This design was run with a modified .lib file in place of the original IHP SG13G2 PDK's. Gate delays, capacitances and power were changed (see the excerpt below), so these are not the results of the original IHP SG13G2. The PDK's .lef, .gds and wire RC files are unchanged.

`src/rtl/inst_enc.sv`:
```
// inst_enc: packs decoded RV32I fields into a 32-bit instruction word.
// Encoded words pass through a DEPTH-entry output FIFO; illegal requests are dropped and counted.
module inst_enc #(
  parameter int DEPTH = 4,
  parameter int CNT_W = 16
) (
  input  logic             clk,
  input  logic             rst_n,
  input  logic             in_valid,
  output logic             in_ready,
  input  logic [2:0]       in_fmt,
  input  logic [2:0]       in_funct3,
  input  logic [6:0]       in_funct7,
  input  logic [4:0]       in_rs1,
  input  logic [4:0]       in_rs2,
  input  logic [4:0]       in_rd,
  input  logic [31:0]      in_imm,
  output logic             out_valid,
  input  logic             out_ready,
  output logic [31:0]      out_inst,
  output logic             err,
  output logic [CNT_W-1:0] emit_cnt,
  output logic [CNT_W-1:0] err_cnt
);
  localparam int AW = $clog2(DEPTH);
  logic [31:0] mem [DEPTH];
  logic [AW-1:0] wp, rp;
  logic [AW:0] count;
  logic [31:0] last, word;
  logic [6:0] op;
  logic s12, s13, s21, bad, acc, push, pop;
  // sN: immediate fits an N-bit signed field
  assign s12 = &in_imm[31:11] | ~|in_imm[31:11];
  assign s13 = &in_imm[31:12] | ~|in_imm[31:12];
  assign s21 = &in_imm[31:20] | ~|in_imm[31:20];
  always_comb begin
    op = in_fmt == 3'd0 ? 7'h33 : in_fmt == 3'd1 ? 7'h13 : in_fmt == 3'd2 ? 7'h23 :
         in_fmt == 3'd3 ? 7'h63 : in_fmt == 3'd4 ? 7'h37 : 7'h6F;
    word = in_fmt == 3'd0 ? {in_funct7, in_rs2, in_rs1, in_funct3, in_rd, op} :
           in_fmt == 3'd1 ? {in_imm[11:0], in_rs1, in_funct3, in_rd, op} :
           in_fmt == 3'd2 ? {in_imm[11:5], in_rs2, in_rs1, in_funct3, in_imm[4:0], op} :
           in_fmt == 3'd3 ? {in_imm[12], in_imm[10:5], in_rs2, in_rs1, in_funct3, in_imm[4:1], in_imm[11], op} :
           in_fmt == 3'd4 ? {in_imm[31:12], in_rd, op} :
                            {in_imm[20], in_imm[10:1], in_imm[11], in_imm[19:12], in_rd, op};
    bad = in_fmt > 3'd5
        | ((in_fmt == 3'd1 | in_fmt == 3'd2) & ~s12)
        | (in_fmt == 3'd3 & (in_imm[0] | ~s13))
        | (in_fmt == 3'd4 & |in_imm[11:0])
        | (in_fmt == 3'd5 & (in_imm[0] | ~s21));
  end
  assign in_ready  = count < (AW+1)'(DEPTH);
  assign out_valid = count != '0;
  assign acc       = in_valid & in_ready;
  assign push      = acc & ~bad;
  assign pop       = out_valid & out_ready;
  // last keeps the most recently popped word visible while the FIFO is empty
  assign out_inst  = out_valid ? mem[rp] : last;
  always_ff @(posedge clk or negedge rst_n)
    if (!rst_n) begin
      for (int i = 0; i < DEPTH; i++) mem[i] <= '0;
      wp <= '0;
      rp <= '0;
      count <= '0;
      last <= '0;
      err <= 1'b0;
      emit_cnt <= '0;
      err_cnt <= '0;
    end else begin
      if (push) begin
        mem[wp] <= word;
        wp <= wp + 1'b1;
      end
      if (pop) begin
        last <= mem[rp];
        rp <= rp + 1'b1;
        emit_cnt <= emit_cnt + 1'b1;
      end
      count <= count + {{AW{1'b0}}, push} - {{AW{1'b0}}, pop};
      err <= acc & bad;
      if (acc & bad) err_cnt <= err_cnt + 1'b1;
    end
endmodule

```
`config.mk`:
```
export PLATFORM = ihp-sg13g2
export DESIGN_NAME = inst_enc
export DESIGN_NICKNAME = d
export VERILOG_FILES = /design/src/rtl/inst_enc.sv
export SDC_FILE = /design/constraint.sdc
export NUM_CORES = 1
export LEC_CHECK = 0
export CAP_MARGIN = 20
export CELL_PAD_IN_SITES_DETAIL_PLACEMENT = 2
export CELL_PAD_IN_SITES_GLOBAL_PLACEMENT = 2
export CORE_UTILIZATION = 41
export CTS_BUF_LIST = sg13g2_buf_4 sg13g2_buf_8
export CTS_CLUSTER_DIAMETER = 150
export CTS_CLUSTER_SIZE = 5
export DETAILED_ROUTE_END_ITERATION = 10
export DONT_BUFFER_PORTS = 1
export LIB_FILES = /design/modified/sg13g2_stdcell_typ_1p20V_25C.lib
export PLACE_DENSITY_LB_ADDON = 0.1
export SLEW_MARGIN = 10
export SYNTH_ARGS = -nofsm -noshare
export SYNTH_HDL_FRONTEND = slang
export SYNTH_SLANG_ARGS = --single-unit
```
`constraint.sdc`:
```
create_clock -name clk -period 2 [get_ports clk]
set_input_delay 0 -clock clk [delete_from_list [all_inputs] [get_ports clk]]
set_output_delay 0 -clock clk [all_outputs]
set_load 0.03 [all_outputs]
```
`ihp-sg13g2_excerpts/config.mk`:
```
# Some lines of ihp-sg13g2/config.mk
# A value set with ?= is a default, which the design's own settings replace.
export DONT_USE_CELLS += \
sg13g2_lgcp_1 \
sg13g2_sighold \
sg13g2_slgcp_1 \
sg13g2_dfrbp_2
export CORE_MARGIN ?= 17.5
export PLACE_DENSITY ?= 0.65
export MIN_ROUTING_LAYER    ?= Metal2
export MAX_ROUTING_LAYER    ?= Metal5
```
`ihp-sg13g2_excerpts/tech.lef`:
```
# Some lines of ihp-sg13g2/lef/sg13g2_tech.lef
LAYER Metal1
  TYPE ROUTING ;
  DIRECTION HORIZONTAL ;
  PITCH 0.42 ;
  WIDTH 0.16 ;
END Metal1
LAYER Metal2
  TYPE ROUTING ;
  DIRECTION VERTICAL ;
  PITCH 0.48 ;
  WIDTH 0.20 ;
END Metal2
LAYER Metal3
  TYPE ROUTING ;
  DIRECTION HORIZONTAL ;
  PITCH 0.42 ;
  WIDTH 0.20 ;
END Metal3
LAYER Metal4
  TYPE ROUTING ;
  DIRECTION VERTICAL ;
  PITCH 0.48 ;
  WIDTH 0.20 ;
END Metal4
LAYER Metal5
  TYPE ROUTING ;
  DIRECTION HORIZONTAL ;
  PITCH 0.42 ;
  WIDTH 0.20 ;
END Metal5
# Some lines of ihp-sg13g2/lef/sg13g2_stdcell.lef
SITE CoreSite
  CLASS CORE ;
  SIZE 0.48 BY 3.78 ;
END CoreSite
```
`ihp-sg13g2_excerpts/setRC.tcl`:
```
# Some lines of ihp-sg13g2/setRC.tcl
# kohm/um and pF/um, for estimates until the routed wires are extracted.
set_layer_rc -layer Metal2 -resistance 2.53519E-03 -capacitance 1.69121E-04
set_layer_rc -layer Metal3 -resistance 1.54329E-03 -capacitance 1.82832E-04
set_layer_rc -layer Metal4 -resistance 6.31424E-04 -capacitance 1.66454E-04
set_layer_rc -layer Metal5 -resistance 6.84051E-04 -capacitance 8.57431E-05
set_wire_rc -signal -resistance 2.07259E-03 -capacitance 1.73072E-04
set_wire_rc -clock -resistance 2.48603E-03 -capacitance 1.44812E-04
```
`ihp-sg13g2_excerpts/modified/cells.lib`:
```
/* Modified .lib (not the original IHP SG13G2 values) */
/* An excerpt, not the whole library; the values are the modified ones that the flow read. It holds,
   for a selection of cell families, the type with the most instances after synthesis of run 1. It
   also covers part of the worst setup path after synthesis of run 1. Some of that path's arcs have
   their delay table, with only the index points near the path's slews and loads. Where several
   tables fit an arc's edges, the slowest sets its delay; tables that set no delay on this path are
   left out. Further tables are examples, with their first few index points only. Other cells,
   attributes and tables are omitted. */
/* /design/modified/sg13g2_stdcell_typ_1p20V_25C.lib (modified) */
library (sg13g2_stdcell_typ_1p20V_25C) {
  delay_model : table_lookup;
  capacitive_load_unit (1,pf);
  leakage_power_unit : "1pW";
  time_unit : "1ns";
  voltage_unit : "1V";
  nom_voltage : 1.2;
  power_lut_template (POWER_7x7ds1) {
    variable_1 : input_transition_time;
    variable_2 : total_output_net_capacitance;
  }
  lu_table_template (TIMING_DELAY_7x7ds1) {
    variable_1 : input_net_transition;
    variable_2 : total_output_net_capacitance;
  }
  power_lut_template (passive_POWER_7x1ds1) {
    variable_1 : input_transition_time;
  }
  cell (sg13g2_a21oi_1) {
    area : 9.072;
    cell_leakage_power : 84.713;
    pin (Y) {
      direction : "output";
      function : "!((A1*A2)+B1)";
      timing () {
        related_pin : "A1";
        timing_sense : negative_unate;
        timing_type : combinational;
        cell_rise (TIMING_DELAY_7x7ds1) {
          index_1 ("0.0186, 0.0966, 0.174");
          index_2 ("0.001, 0.0234");
          values ( \
            "0.0384664, 0.146536", \
            "0.0595712, 0.173153", \
            "0.071124, 0.195531" \
          );
        }
      }
    }
    pin (A1) {
      direction : "input";
      capacitance : 0.00268239;
      rise_capacitance : 0.00265747;
      fall_capacitance : 0.00270731;
    }
    pin (A2) {
      direction : "input";
      capacitance : 0.00271405;
      rise_capacitance : 0.00275528;
      fall_capacitance : 0.00267281;
    }
    pin (B1) {
      direction : "input";
      capacitance : 0.00256168;
      rise_capacitance : 0.00262443;
      fall_capacitance : 0.00249893;
    }
  }
  cell (sg13g2_and2_1) {
    area : 9.072;
    cell_leakage_power : 137.61;
    pin (X) {
      direction : "output";
      function : "(A*B)";
    }
    pin (A) {
      direction : "input";
      capacitance : 0.00239001;
      rise_capacitance : 0.00239171;
      fall_capacitance : 0.0023883;
    }
    pin (B) {
      direction : "input";
      capacitance : 0.00238395;
      rise_capacitance : 0.00243413;
      fall_capacitance : 0.00233378;
    }
  }
  cell (sg13g2_and3_2) {
    area : 12.7008;
    pin (X) {
      direction : "output";
      function : "(A*B*C)";
      timing () {
        related_pin : "C";
        timing_sense : positive_unate;
        timing_type : combinational;
        cell_rise (TIMING_DELAY_7x7ds1) {
          index_1 ("0.0186, 0.0966");
          index_2 ("0.001, 0.0468, 0.078");
          values ( \
            "0.160014, 0.273819, 0.331656", \
            "0.198442, 0.312602, 0.370903" \
          );
        }
      }
    }
    pin (A) {
      direction : "input";
      capacitance : 0.00240119;
      rise_capacitance : 0.00239769;
      fall_capacitance : 0.0024047;
    }
    pin (B) {
      direction : "input";
      capacitance : 0.00237252;
      rise_capacitance : 0.00241658;
      fall_capacitance : 0.00232846;
    }
    pin (C) {
      direction : "input";
      capacitance : 0.00237617;
      rise_capacitance : 0.0024308;
      fall_capacitance : 0.00232154;
    }
  }
  cell (sg13g2_buf_1) {
    area : 7.2576;
    cell_leakage_power : 88.2536;
    pin (X) {
      direction : "output";
      function : "A";
      timing () {
        related_pin : "A";
        timing_sense : positive_unate;
        timing_type : combinational;
        cell_rise (TIMING_DELAY_7x7ds1) {
          index_1 ("0.0186, 0.0966, 0.174");
          index_2 ("0.001, 0.0234");
          values ( \
            "0.0765394, 0.177585", \
            "0.12778, 0.229811", \
            "0.159834, 0.263" \
          );
        }
      }
    }
    pin (A) {
      direction : "input";
      capacitance : 0.00169754;
      rise_capacitance : 0.00171955;
      fall_capacitance : 0.00167554;
    }
  }
  cell (sg13g2_dfrbpq_1) {
    area : 48.9888;
    cell_leakage_power : 474.78;
    pin (Q) {
      direction : "output";
      function : "IQ";
      timing () {
        related_pin : "CLK";
        timing_sense : non_unate;
        timing_type : rising_edge;
        cell_rise (TIMING_DELAY_7x7ds1) {
          index_1 ("0.0186, 0.0966, 0.174");
          index_2 ("0.039, 0.0648");
          values ( \
            "0.262223, 0.333375", \
            "0.300103, 0.3709", \
            "0.325384, 0.39617" \
          );
        }
      }
    }
    pin (CLK) {
      direction : "input";
      capacitance : 0.00238192;
      rise_capacitance : 0.00255364;
      fall_capacitance : 0.00218159;
      internal_power () {
        rise_power (passive_POWER_7x1ds1) {
          index_1 ("0.0186, 0.0966");
          values ( \
            "0.013698, 0.013219" \
          );
        }
      }
    }
    pin (D) {
      direction : "input";
      capacitance : 0.00122087;
      rise_capacitance : 0.0012122;
      fall_capacitance : 0.00122956;
    }
    pin (RESET_B) {
      direction : "input";
      capacitance : 0.00437453;
      rise_capacitance : 0.00438307;
      fall_capacitance : 0.00436741;
    }
    ff (IQ,IQN) {
      clear : "RESET_B'";
      clocked_on : "CLK";
      next_state : "D";
    }
  }
  cell (sg13g2_inv_1) {
    area : 5.4432;
    cell_leakage_power : 48.5125;
    pin (Y) {
      direction : "output";
      function : "!(A)";
      timing () {
        related_pin : "A";
        timing_sense : negative_unate;
        timing_type : combinational;
        cell_rise (TIMING_DELAY_7x7ds1) {
          index_1 ("0.0186, 0.0966, 0.174");
          index_2 ("0.001, 0.0234");
          values ( \
            "0.0178913, 0.0738603", \
            "0.0346551, 0.11082", \
            "0.0430296, 0.140096" \
          );
        }
      }
    }
    pin (A) {
      direction : "input";
      capacitance : 0.00309685;
      rise_capacitance : 0.00315274;
      fall_capacitance : 0.00304097;
    }
  }
  cell (sg13g2_mux2_1) {
    area : 18.144;
    cell_leakage_power : 199.535;
    pin (X) {
      direction : "output";
      function : "(!S*A0)+(S*A1)";
      timing () {
        related_pin : "A0";
        timing_sense : positive_unate;
        timing_type : combinational;
        cell_rise (TIMING_DELAY_7x7ds1) {
          index_1 ("0.0186, 0.0966, 0.174");
          index_2 ("0.001, 0.0234");
          values ( \
            "0.087094, 0.164946", \
            "0.126244, 0.204463", \
            "0.152886, 0.232089" \
          );
        }
      }
      internal_power () {
        related_pin : "S";
        rise_power (POWER_7x7ds1) {
          index_1 ("0.0186, 0.0966, 0.174");
          index_2 ("0.001, 0.0234");
          values ( \
            "0.0107106, 0.0111597", \
            "0.0106028, 0.0110291", \
            "0.010566, 0.0109088" \
          );
        }
      }
    }
    pin (A0) {
      direction : "input";
      capacitance : 0.00236347;
      rise_capacitance : 0.00239956;
      fall_capacitance : 0.00232737;
    }
    pin (A1) {
      direction : "input";
      capacitance : 0.00245192;
      rise_capacitance : 0.00248787;
      fall_capacitance : 0.00241597;
    }
    pin (S) {
      direction : "input";
      capacitance : 0.00429276;
      rise_capacitance : 0.0043321;
      fall_capacitance : 0.00425343;
    }
  }
  cell (sg13g2_nand2_1) {
    area : 7.2576;
    cell_leakage_power : 97.4947;
    pin (Y) {
      direction : "output";
      function : "!(A*B)";
    }
    pin (A) {
      direction : "input";
      capacitance : 0.00274163;
      rise_capacitance : 0.00278126;
      fall_capacitance : 0.00270201;
    }
    pin (B) {
      direction : "input";
      capacitance : 0.00282921;
      rise_capacitance : 0.00294123;
      fall_capacitance : 0.00271719;
    }
  }
  cell (sg13g2_nand4_1) {
    area : 10.8864;
    pin (Y) {
      direction : "output";
      function : "!(A*B*C*D)";
      timing () {
        related_pin : "D";
        timing_sense : negative_unate;
        timing_type : combinational;
        cell_fall (TIMING_DELAY_7x7ds1) {
          index_1 ("0.0186, 0.0966, 0.174");
          index_2 ("0.001, 0.0234, 0.039");
          values ( \
            "0.115309, 0.362637, 0.53298", \
            "0.151224, 0.403079, 0.573924", \
            "0.175835, 0.435676, 0.607269" \
          );
        }
      }
    }
    pin (A) {
      direction : "input";
      capacitance : 0.00272748;
      rise_capacitance : 0.00275735;
      fall_capacitance : 0.0026976;
    }
    pin (B) {
      direction : "input";
      capacitance : 0.00285982;
      rise_capacitance : 0.00295163;
      fall_capacitance : 0.00276801;
    }
    pin (C) {
      direction : "input";
      capacitance : 0.00287762;
      rise_capacitance : 0.0029815;
      fall_capacitance : 0.00277373;
    }
    pin (D) {
      direction : "input";
      capacitance : 0.00284937;
      rise_capacitance : 0.00296521;
      fall_capacitance : 0.00273355;
    }
  }
  cell (sg13g2_nor2_1) {
    area : 7.2576;
    cell_leakage_power : 65.5096;
    pin (Y) {
      direction : "output";
      function : "!(A+B)";
    }
    pin (A) {
      direction : "input";
      capacitance : 0.00291905;
      rise_capacitance : 0.00289169;
      fall_capacitance : 0.00294641;
    }
    pin (B) {
      direction : "input";
      capacitance : 0.0028023;
      rise_capacitance : 0.00287306;
      fall_capacitance : 0.00273153;
    }
  }
  cell (sg13g2_nor4_2) {
    area : 21.7728;
    pin (Y) {
      direction : "output";
      function : "!(A+B+C+D)";
      timing () {
        related_pin : "B";
        timing_sense : negative_unate;
        timing_type : combinational;
        cell_rise (TIMING_DELAY_7x7ds1) {
          index_1 ("0.174, 0.3294, 0.6408");
          index_2 ("0.001, 0.0468, 0.078");
          values ( \
            "0.127524, 0.369062, 0.528398", \
            "0.14709, 0.40369, 0.563883", \
            "0.170698, 0.4653, 0.632491" \
          );
        }
      }
    }
    pin (A) {
      direction : "input";
      capacitance : 0.00552852;
      rise_capacitance : 0.00546466;
      fall_capacitance : 0.00559238;
    }
    pin (B) {
      direction : "input";
      capacitance : 0.00548847;
      rise_capacitance : 0.00547182;
      fall_capacitance : 0.00550512;
    }
    pin (C) {
      direction : "input";
      capacitance : 0.00544518;
      rise_capacitance : 0.00547214;
      fall_capacitance : 0.00541821;
    }
    pin (D) {
      direction : "input";
      capacitance : 0.00531261;
      rise_capacitance : 0.00548993;
      fall_capacitance : 0.00513529;
    }
  }
  cell (sg13g2_o21ai_1) {
    area : 9.072;
    cell_leakage_power : 78.5168;
    pin (Y) {
      direction : "output";
      function : "!((A1+A2)*B1)";
      timing () {
        related_pin : "A1";
        timing_sense : negative_unate;
        timing_type : combinational;
        cell_rise (TIMING_DELAY_7x7ds1) {
          index_1 ("0.0186, 0.0966");
          index_2 ("0.001, 0.0234");
          values ( \
            "0.0608258, 0.203501", \
            "0.086767, 0.232989" \
          );
        }
      }
    }
    pin (A1) {
      direction : "input";
      capacitance : 0.0030344;
      rise_capacitance : 0.00311776;
      fall_capacitance : 0.00295103;
    }
    pin (A2) {
      direction : "input";
      capacitance : 0.00300654;
      rise_capacitance : 0.00317479;
      fall_capacitance : 0.00283829;
    }
    pin (B1) {
      direction : "input";
      capacitance : 0.00288867;
      rise_capacitance : 0.00296966;
      fall_capacitance : 0.00280768;
    }
  }
  cell (sg13g2_or2_1) {
    area : 9.072;
    cell_leakage_power : 108.001;
    pin (X) {
      direction : "output";
      function : "(A+B)";
      timing () {
        related_pin : "A";
        timing_sense : positive_unate;
        timing_type : combinational;
        cell_rise (TIMING_DELAY_7x7ds1) {
          index_1 ("0.0186, 0.0966");
          index_2 ("0.001, 0.0234, 0.039");
          values ( \
            "0.0450934, 0.0978728, 0.132619", \
            "0.0748243, 0.128022, 0.162811" \
          );
        }
      }
    }
    pin (A) {
      direction : "input";
      capacitance : 0.00199969;
      rise_capacitance : 0.00199203;
      fall_capacitance : 0.00200733;
    }
    pin (B) {
      direction : "input";
      capacitance : 0.00186067;
      rise_capacitance : 0.00190266;
      fall_capacitance : 0.00181867;
    }
  }
  cell (sg13g2_xnor2_1) {
    area : 14.5152;
    cell_leakage_power : 109.07;
    pin (Y) {
      direction : "output";
      function : "!(A^B)";
      timing () {
        related_pin : "B";
        timing_sense : positive_unate;
        timing_type : combinational;
        when : "A";
        cell_fall (TIMING_DELAY_7x7ds1) {
          index_1 ("0.0186, 0.0966, 0.174, 0.3294");
          index_2 ("0.001, 0.0234");
          values ( \
            "0.0661847, 0.150135", \
            "0.0956414, 0.181811", \
            "0.114768, 0.202003", \
            "0.142191, 0.231853" \
          );
        }
      }
      internal_power () {
        related_pin : "B";
        rise_power (POWER_7x7ds1) {
          index_1 ("0.0186, 0.0966, 0.174");
          index_2 ("0.001, 0.0234, 0.039");
          values ( \
            "0.0112161, 0.0111695, 0.010915", \
            "0.0107406, 0.0109629, 0.0109089", \
            "0.0107485, 0.0109826, 0.010905" \
          );
        }
      }
    }
    pin (A) {
      direction : "input";
      capacitance : 0.00528448;
      rise_capacitance : 0.00531568;
      fall_capacitance : 0.00525328;
    }
    pin (B) {
      direction : "input";
      capacitance : 0.00478301;
      rise_capacitance : 0.00480303;
      fall_capacitance : 0.00476299;
    }
  }
}
```
(results with the modified .lib)
# After elaboration in Yosys (flattened, before gate mapping)
# Index checks and enable logic that the tools add are counted.
# word_totals
wordCells,81
mem_bits_rw,0
latchBits,0
regBits,200
output_inout_bits,67
input_bits,64
mem_count,0
rom_bits,0
# classes
order_cmp,5
bitwise,24
n_mux,17
add_sub_neg,6
reduce_logical,13
n_div,0
n_shift,0
multipliers,0
n_eq_ne,5
# op_table
operator,n
$mux 32,9
$bwmux 128,1
$bmux 32 s2,1
$demux 32 s2,1
$mux 7,5
$add 16x1->16 const B,2
$reduce_or 12->1,2
$reduce_and 21->1,1
$reduce_or 21->1,1
$reduce_and 20->1,1
$reduce_or 20->1,1
$reduce_and 12->1,1
$or 1x1->1,10
$and 1x1->1,8
$eq 3x2->1 const B,2
$eq 3x3->1 const B,2
$ge 3x3->1 const B,2
$not 2->3,2
$add 2x1->2 const B,2
$not 1->1,4
$add 3x1->3,1
$eq 3x1->1 const B,1
$gt 3x3->1 const B,1
$logic_not 1->1,3
6 further kinds,6

# Depth between registers and ports, before layout
# Gate-level depths: netlist of run 1.
# depth
depth_word,13
depth_mapped,12
mapped_depth_nobuf,8

# Worst setup path after synthesis of run 1
# No wires, ideal clock.
# synth_timing
kind,reg-to-reg
startpoint,register emit_cnt[0]
endpoint,register emit_cnt[15]
setup_time_ps,123
path_buffers,0
t_required_ps,1877
slack_ps,346
t_arrival_ps,1531
path_stages_with_launch,8
synth_period_minus_slack_ps,1654
cell_sequence,dfrbpq_1 -> and2_1 -> nand4_1 -> nor4_2 -> and2_2 -> and3_2 -> nand3_1 -> xnor2_1
# synth_between
elab_chain_len,1
# synth_lines
element,line,rtl
"start, declared",22,"output logic [CNT_W-1:0] emit_cnt,"
"start signal, assigned",76,emit_cnt <= emit_cnt + 1'b1;
$add 16x1->16,76,
# Every way passes these cells.
# A chain may end at the register's enable or synchronous reset.

# Worst setup path after layout of run 1
# layout_timing
startpoint,input in_fmt[2]
endpoint,register err_cnt[0]
# layout_between
elab_chain_len,8
word_cells_on_any_way,16
classes_between,1 x order compare; 5 x eq/ne; 10 x bitwise
# layout_lines
element,line,rtl
"start, declared",11,"input logic [2:0] in_fmt,"
$eq 3x1->1 / $eq 3x2->1 (equally long branches),46,| ((in_fmt == 3'd1 | in_fmt == 3'd2) & ~s12)
$or 1x1->1,46,
$and 1x1->1,46,
$or 1x1->1,46,
$or 1x1->1,47,| (in_fmt == 3'd3 & (in_imm[0] | ~s13))
$or 1x1->1,48,| (in_fmt == 3'd4 & |in_imm[11:0])
$or 1x1->1 (*),49,| (in_fmt == 3'd5 & (in_imm[0] | ~s21));
$and 1x1->1 (*),80,if (acc & bad) err_cnt <= err_cnt + 1'b1;
"end signal, assigned",80,
"end, declared",23,output logic [CNT_W-1:0] err_cnt
# Every way passes the cells marked *; elsewhere a longest branch is shown, timed or not.

# Use of the excerpt's cells after synthesis of run 1
# synth_cell_usage
lib_cell,n,total_area_um2
mux2_1,197,3574.4
dfrbpq_1,195,9552.8
xnor2_1,27,391.9
buf_1,24,174.2
nand2_1,22,159.7
nor2_1,21,152.4
nand4_1,17,185.1
a21oi_1,17,154.2
and2_1,11,99.8
inv_1,10,54.4
o21ai_1,9,81.6
or2_1,7,63.5
nor4_2,5,108.9
and3_2,1,12.7
types not in the excerpt (21),142,2953.5
total,705,17719.1

# Worst setup path after synthesis of run 1, arc by arc
# No wires, ideal clock.
# synth_path_start
kind,reg-to-reg
launch_clk_at_ns,0.0000
# synth_arcs
lib_cell,arc,edges,input_slew_ns,fanout,load_cap_pF,cell_delay_ns
dfrbpq_1,CLK -> Q,rise -> rise,0.0000,4,0.0405,0.2573
and2_1,A -> X,rise -> rise,0.1698,2,0.0059,0.1714
nand4_1,D -> Y,rise -> fall,0.0544,4,0.0159,0.2978
nor4_2,B -> Y,fall -> rise,0.2991,2,0.0074,0.1785
and2_2,B -> X,rise -> rise,0.1243,3,0.0103,0.1854
and3_2,C -> X,rise -> rise,0.0572,3,0.0108,0.2034
nand3_1,C -> Y,rise -> fall,0.0673,1,0.0048,0.1342
xnor2_1,B -> Y,fall -> fall,0.1234,1,0.0012,0.1032
# synth_capture
t_arrival_ns,1.5311
t_required_ns,1.8770
slack_ns,0.3459

(results with the modified .lib)
==> results.txt, run 1 <==
The share of total power in the clock network came out at 15.2%. The fmax came out at 519 MHz. Setup repair after global routing left no endpoint under its margin. The total vias in the final route came out at 5,989.

The number of sinks on the clock net is 195. The die outline width came out at 243 µm. Traced cell by cell, the critical path runs through dlygate4sd3_1 -> a221oi_1 -> dlygate4sd3_1 -> a21oi_1 -> a21o_1 -> xnor2_1 -> dlygate4sd3_1. The worst setup slack for register-to-register paths came out at 0.16 ns. The leakage power figure came out at 1250 nW. The delay of the slowest cell on the worst path came out at 0.64 ns. The endpoint required time on the critical path is 2.34 ns. The antenna diode count came out at 0. In this run the critical register-to-register path is captured at mem[88]$_DFFE_PN0P_.

The arrival time reported for the critical path endpoint is 2.27 ns. After the first detailed-routing iteration, the DRC count stood at 265. The share of total power dissipated in sequential elements is 57.7%. The total number of tap cells came out at 0. The cell area after synthesis is 17,700 µm². The number of global-route vias before repair came out at 6,921. Once the floorplan was initialized, standard cells occupied 41.9% of the core. Routability-driven placement finished with a final weighted congestion of 0.547. The die outline height came out at 243 µm. The number of max-fanout violations in the final report was 1.

The worst slew margin relative to its limit is 79.2%. The I/O pin total came out at 131. After the flow finishes, the layout carries non-filler instances totaling 830. The H-tree depth came out at 5.

Wires add up to 38,000 µm. The total count of hold-check failures in the final report was 195. The nature of the critical path endpoint is a flip-flop.

Leaving out fill and tap cells, the most frequent cell in the layout is sg13g2_mux2_1. The max-slew violation count is 0. The worst register-to-register path begins at count[2]$_DFF_PN0_. The final reports fail on negative hold slack, max-fanout violations. Dividing total power by cell area gives a power density of 893 nW/µm². Counting along the longest clock path gives a buffer depth of 3. The final setup skew is 0.0129 ns. The run finished, with violations left.

The post-detailed-placement half-perimeter wirelength is 25,900 µm. Synthesis produced 705 cells. The total CTS buffers is 49. For this design, the CTS-stage hold fixing added 78 buffers.

The net total in the final layout is 893. Combinational cells account for 27.2% of the total power. The shortest period the worst path allows is 1.93 ns.

In the layout the commonest cells are 197 x sg13g2_mux2_1, 194 x sg13g2_dfrbpq_1, 78 x sg13g2_dlygate4sd3_1, 51 x sg13g2_buf_8, 33 x sg13g2_buf_1. The cell sitting at the root of the clock tree is a sg13g2_buf_8. In the global route stage, overall resource usage came out at 8.57%. The number of fill cells in the layout came out at 2,420. The sum of Metal3 wire segment lengths after detailed routing is 17,700 µm. The detailed-router iteration count before antenna repair came out at 4. The number of antenna violations at the first check in global routing came out at 0. The sum of routed wire segments on Metal2 is 20,000 µm. The post-detailed-route wirelength per cell is 45.7 µm.

The count of antenna-violating nets left after detailed routing is 0. The number of placed instances, taps included is 697. Among all flip-flop cells after synthesis, the most frequent one is sg13g2_dfrbpq_1. The fraction of power spent switching nets is 21.1%.

The worst-case hold slack is -0.364 ns. The first global-routing pass estimated 56,900 µm of wire. The portion of the post-synthesis area used by sequential elements came out at 53.9%. The final cycle utilization of the critical path came out at 96.4%.

For this run, the number of Yosys warnings is 1. Of the cells placed in the final design, the portion with a size suffix greater than 1 is 10.8%. Among the stages of the critical path, the cell type that occurs most often is sg13g2_dlygate4sd3_1.

The clock tree from TritonCTS is done. The insertion delay to the later sink of the worst-skew pair came out at 0.47 ns. The post-detailed-route via-to-cell ratio came out at 7.22. Input and output buffers added on the ports amount to 0. The footprint of the multi-input gates came out at 7010 µm². Synthesis inferred 195 register bits. The largest driver fanout on the critical path came out at 9. The unique cell type count in the Yosys netlist came out at 35. IR analysis of the VDD net gives a maximum drop of 0.00983 V.

The worst register-to-register path has a depth of 6. The cell-internal power came out at 13.8 mW. The sum of negative setup slack is 0 ns. The tool flagged a number of max-cap violations equal to 0. The total congestion overflow came out at 0. The net switching power of the design is 3.70 mW.

The routed length on Metal4 is 314 µm. The clock-pin slew on the worst setup and hold paths came out at 0.05 ns. A synthesized cell averages 25.1 µm².

The post-route worst setup slack came out at 0.0723 ns. The synthesis-to-finish area growth is 10.6%. The kind of launch point of the worst setup path is an input port. For this run, design rule violations remaining after detail routing come to 0. The standard cell core area is 42,300 µm². The startpoint-to-endpoint class of the critical path is input port to flip-flop.

Entering global routing, the biggest net connects 196 pins. The number of placement rows is 54. The register area is 9550 µm². At the placement stage, the worst setup path has a slack of -0.0750 ns. The die covers 59,000 µm². The path class of the tightest hold or removal check is input port to async pin.

The final setup violation count is 0. The slew at the pin closest to its max-slew limit came out at 0.522 ns. The slowest stage of the critical path is the sg13g2_dlygate4sd3_1 cell.

When the netlist entered floorplanning its net count stood at 769.
==> synth_stat cells (2+ instances only) <==
| master | count | share of area [%] |
|---|---|---|
| sg13g2_and2_1 | 11 | 0.56 |
| sg13g2_mux4_1 | 31 | 6.7 |
| sg13g2_or2_1 | 7 | 0.36 |
| sg13g2_buf_8 | 8 | 1.1 |
| sg13g2_buf_16 | 12 | 3.1 |
| sg13g2_dfrbpq_1 | 195 | 54 |
| sg13g2_inv_1 | 10 | 0.31 |
| sg13g2_buf_2 | 9 | 0.46 |
| sg13g2_a221oi_1 | 3 | 0.25 |
| sg13g2_nand2b_1 | 3 | 0.15 |
| sg13g2_a22oi_1 | 9 | 0.55 |
| sg13g2_nor4_1 | 11 | 0.68 |
| sg13g2_nor2b_1 | 2 | 0.10 |
| sg13g2_o21ai_1 | 9 | 0.46 |
| sg13g2_nand2_1 | 22 | 0.90 |
| sg13g2_xor2_1 | 11 | 0.90 |
| sg13g2_nand4_1 | 17 | 1.0 |
| sg13g2_and3_1 | 3 | 0.22 |
| sg13g2_buf_1 | 24 | 0.98 |
| sg13g2_a21oi_1 | 17 | 0.87 |
| sg13g2_nand3_1 | 12 | 0.61 |
| sg13g2_mux2_1 | 197 | 20 |
| sg13g2_nor2_1 | 21 | 0.86 |
| sg13g2_and4_1 | 2 | 0.16 |
| sg13g2_a21o_1 | 3 | 0.22 |
| sg13g2_xnor2_1 | 27 | 2.2 |
| sg13g2_nor4_2 | 5 | 0.61 |
| sg13g2_nor2_2 | 2 | 0.12 |
| sg13g2_buf_4 | 9 | 0.74 |
| sg13g2_nor3_1 | 8 | 0.41 |
==> repair_timing <==
action / in CTS / in global routing
setup buffers: 0 / 0
setup endpoints to repair: 24 / 34
gates cloned: 0 / 0
endpoints found under the hold margin: 336 / 131
gates resized for setup: 7 / 12
==> final cells by class <==
type                            count  area share (%)
Multi-Input combinational cell    438            35.8
Timing Repair Buffer              135            9.06
Sequential cell                   195            48.7
Inverter                           10           0.287
Clock buffer                       52            6.12
==> per-stage QoR <==
stage	power, mW	utilization, %	cell area, µm²
after floorplan	14.0	-	17700
after global placement	14.7	40.2	17000
after detailed placement	14.9	40.2	17000
after CTS	17.7	46.1	19500
after global routing	18.2	46.3	19600
final	17.5	46.3	19600
==> registers in the layout, summed over array words and instances (netlist names) <==
register,flops
count,3
emit_cnt,16
err,1
err_cnt,16
last,31
mem,124
rp,2
wp,2
==> power groups by stage <==
stage          combinational [mW]  sequential [mW]  clock [mW]
5_1_grt                      5.13             10.2        2.87
6_report                     4.75             10.1        2.66
3_5_place_dp                 4.68             10.2           0
4_1_cts                      4.84             10.1        2.70
3_3_place_gp                 4.61             10.1           0
2_1_floorplan                4.06             9.90           0
==> cell families (layout without fill, tap and decap cells) <==
group | count (synthesis) | after routing | share of synthesized area (%)
xor gates and xnor gates | 38 | 38 | 3.11
and+or+nand+nor | 131 | 131 | 7.17
AOI/OAI and AO/OA | 41 | 41 | 2.34
DFF | 195 | 195 | 53.9
buffers and inverters | 72 | 197 | 6.63
muxes | 228 | 228 | 26.8
==> metal layers <==
| metal | track usage, % | share of wire, % | vias up |
|---|---|---|---|
| Metal1 | - | - | 2988 |
| Metal4 | 0.0741 | 0.83 | 0 |
| Metal5 | 0 | 0 | - |
| Metal3 | 14.1 | 47 | 48 |
| Metal2 | 20.7 | 53 | 2953 |
==> worst max path at each step <==
stage	from	end	slack (ns)	depth (start not counted)
2_1_floorplan	emit_cnt[0]$_DFFE_PN0P_	emit_cnt[15]$_DFFE_PN0P_	0.35	7
3_3_place_gp	in_imm[13]	mem[111]$_DFFE_PN0P_	-0.09	7
3_5_place_dp	in_imm[13]	mem[48]$_DFFE_PN0P_	-0.08	7
4_1_cts	in_fmt[2]	mem[88]$_DFFE_PN0P_	0.02	6
5_1_grt	in_imm[0]	mem[88]$_DFFE_PN0P_	0.02	8
6_report	in_fmt[2]	err_cnt[0]$_DFFE_PN0P_	0.07	7
==> critical path: cells and delay by family <==
family | cells | cell delay [ns]
compound gates | 3 | 0.31
buf+inv | 3 | 1.86
xor+xnor | 1 | 0.10
Power figures use the tool's default switching activity.
==> run 2: changes to the inputs <==
Settings changed: CORE_ASPECT_RATIO set to 0.8.
(results with the modified .lib)
==> run 2 against run 1 <==
Effect of this change:
- via count grew 0.45%
- the flow still finishes with violations (negative hold slack, max-fanout violations)
- largest cell class unchanged
- count of clock-buffer cells in the layout is the same
- utilization shrank 0.14 points
- register-to-register slack gained 0.06 ns
- sequential share of layout area grew 0.44 points
- combinational power grew 0.8%
- critical endpoint is now out_inst[20]
==> results.txt, run 2 (synthesized netlist as in run 1, its figures left out) <==
At the end of the flow, the number of nets in the layout was 881. The die outline height came out at 221 µm. The shortest period the worst path allows is 1.87 ns.

In the final layout, the registers with the most flip-flops are mem x124, last x31. After the first detailed-routing iteration, the DRC count stood at 237. The pre-CTS setup slack is -0.113 ns.

Setup violations remaining at the end of the flow were counted as 0. The number of global-route vias before repair came to 6,981. Detailed placement ended at an HPWL of 25,600 µm. The overall die area is 59,100 µm².

The post-detailed-route via-to-cell ratio came out at 7.35. The worst path meets setup with 0.129 ns of slack. TritonCTS created 49 clock buffers. The max-slew violation count is 0. The insertion delay to the later sink of the worst-skew pair is 0.47 ns.

Cells with a size suffix above 1 make up 10.4% of the layout. The I/O pin total is 131. The total count of hold-check failures in the final report was 152. The count of antenna-violating nets left after detailed routing is 0. The total wire length after detailed routing came out at 36,700 µm.

The number of antenna violations at the first check in global routing came to 0. The maximum number of pins on one net before global-route repair is 196. The total vias in the final route came out at 6,016. The total congestion overflow came out at 0. In this run the post-CTS setup repair buffer count came out at 0. In the finished design, the share of the clock period the worst path needs comes to 93.5%.

The post-detailed-route wirelength per cell is 44.8 µm. The flow ran to the end, but the final reports show violations. The worst setup path is of the flip-flop to output port kind.

The post-detailed-route DRC marker count came out at 0. STA classifies the critical path startpoint as a flip-flop. The die is 267 µm wide. The starting utilization of the core area came out at 42.1%. Overall power consumption after layout is estimated at 17.5 mW.

Once layout is done, the placed cells without fillers occupy 19,400 µm². The longest clock path from root to sink contains 3 buffers. Counting flops per register, the top entry is mem. The detailed-router iteration count before antenna repair came out at 4. Clock tree synthesis found a total of 195 sinks. The final setup skew is 0.0104 ns. Setup repair after global routing could not meet its margin everywhere. The synthesis-to-finish area growth is 9.60%. TritonCTS built the clock tree. The slew at the pin closest to its max-slew limit is 0.474 ns. The arrival time reported for the critical path endpoint came out at 1.87 ns.

The worst-case hold slack came out at -0.300 ns. The most common cell after layout, fill and taps aside is sg13g2_mux2_1. In the layout the commonest cells are 197 x sg13g2_mux2_1, 195 x sg13g2_dfrbpq_1, 66 x sg13g2_dlygate4sd3_1, 49 x sg13g2_buf_8, 34 x sg13g2_buf_1.

The placement-stage cell area is 17,000 µm². The number of max-fanout violations in the final report came out at 2. The first-pass GRT wire length came out at 55,500 µm. The worst slew margin relative to its limit came out at 81.1%. The count of max-cap constraint violations is 0.

The clock-pin slew on the worst setup and hold paths is 0.04 ns. In this run the register-to-register setup slack is 0.22 ns. The cell sitting at the root of the clock tree is a sg13g2_buf_8. The power per cell area came out at 899 nW/µm². The flip-flop count of the largest register, all copies and words added came out at 124. The checks that failed: negative hold slack, max-fanout violations. IR analysis of the VDD net gives a maximum drop of 0.00615 V. The final estimated routing congestion in global placement came out at 0.567. The nature of the critical path endpoint is an output port. The standard cell core area came out at 42,100 µm². The largest driver fanout on the critical path is 8.

The antenna diode count is 0. The number of buffer cells added on primary ports is 0. For the worst setup path, the data required time is 2.00 ns.

The number of placement rows came out at 48. The H-tree depth is 5. The sum of negative setup slack came out at 0 ns. The path class of the tightest hold or removal check is input port to async pin. For this design the static power due to leakage is 1240 nW. The fmax is 535 MHz. Across every metal layer, demand over resource in global routing totals 8.23%. The total number of tap cells is 0.
==> run 2: area by class of cell <==
cell class	count	area (µm²)
clock buffers	52	1200
inverters	10	54.4
repair buffers	123	1620
fillers	2406	22600
flip-flops and latches	195	9550
multi-input cells	438	6990
==> run 2: what timing repair did <==
action                                 CTS  global route
pin swaps                                0             0
endpoints found under the hold margin  340            64
setup endpoints to repair                7            25
hold buffers                            66             2
resized for setup                        1             6
==> run 2: metal layers <==
layer	track usage, %	vias to the layer above	share of wire [%]	routed length, µm
Metal4	0.0520	0	0.41	149
Metal2	19.4	3016	52	19000
Metal1	-	2979	-	-
Metal3	14.0	21	48	17600
Metal5	0	-	0	0
==> run 2: worst paths after layout <==
check	startpoint	to	depth (start not counted)
worst max-delay path	rp[0]$_DFFE_PN0P_	out_inst[20]	3
worst min-delay path	rst_n	err_cnt[1]$_DFFE_PN0P_	0
worst max register to register	count[2]$_DFF_PN0_	wp[0]$_DFFE_PN0P_	6
worst min register to register	mem[97]$_DFFE_PN0P_	mem[97]$_DFFE_PN0P_	1
max in group asynchronous	rst_n	mem[42]$_DFFE_PN0P_	2
min in group clk	in_fmt[2]	mem[97]$_DFFE_PN0P_	4
==> run 2: through the flow <==
step | hold WS [ns] | std cells | util [%]
2_1_floorplan | 0.0960 | 705 | -
3_3_place_gp | 0.187 | 698 | 40.5
3_5_place_dp | 0.210 | 698 | 40.5
4_1_cts | -0.240 | 816 | 45.9
5_1_grt | -0.165 | 818 | 46.2
6_report | -0.300 | 818 | 46.2
==> run 2: report_power, final <==
part	internal [mW]	total (mW)	switching [mW]
Combinational	2.73	4.79	2.06
Sequential	9.37	10.0	0.659
Clock	1.68	2.64	0.960
Total	13.8	17.5	3.68
==> run 2: worst max-delay path: stages, from the launching register on <==
cell             delay, ns
sg13g2_dfrbpq_1       0.35
sg13g2_buf_1          0.35
sg13g2_mux4_1         0.40
sg13g2_mux2_1         0.29
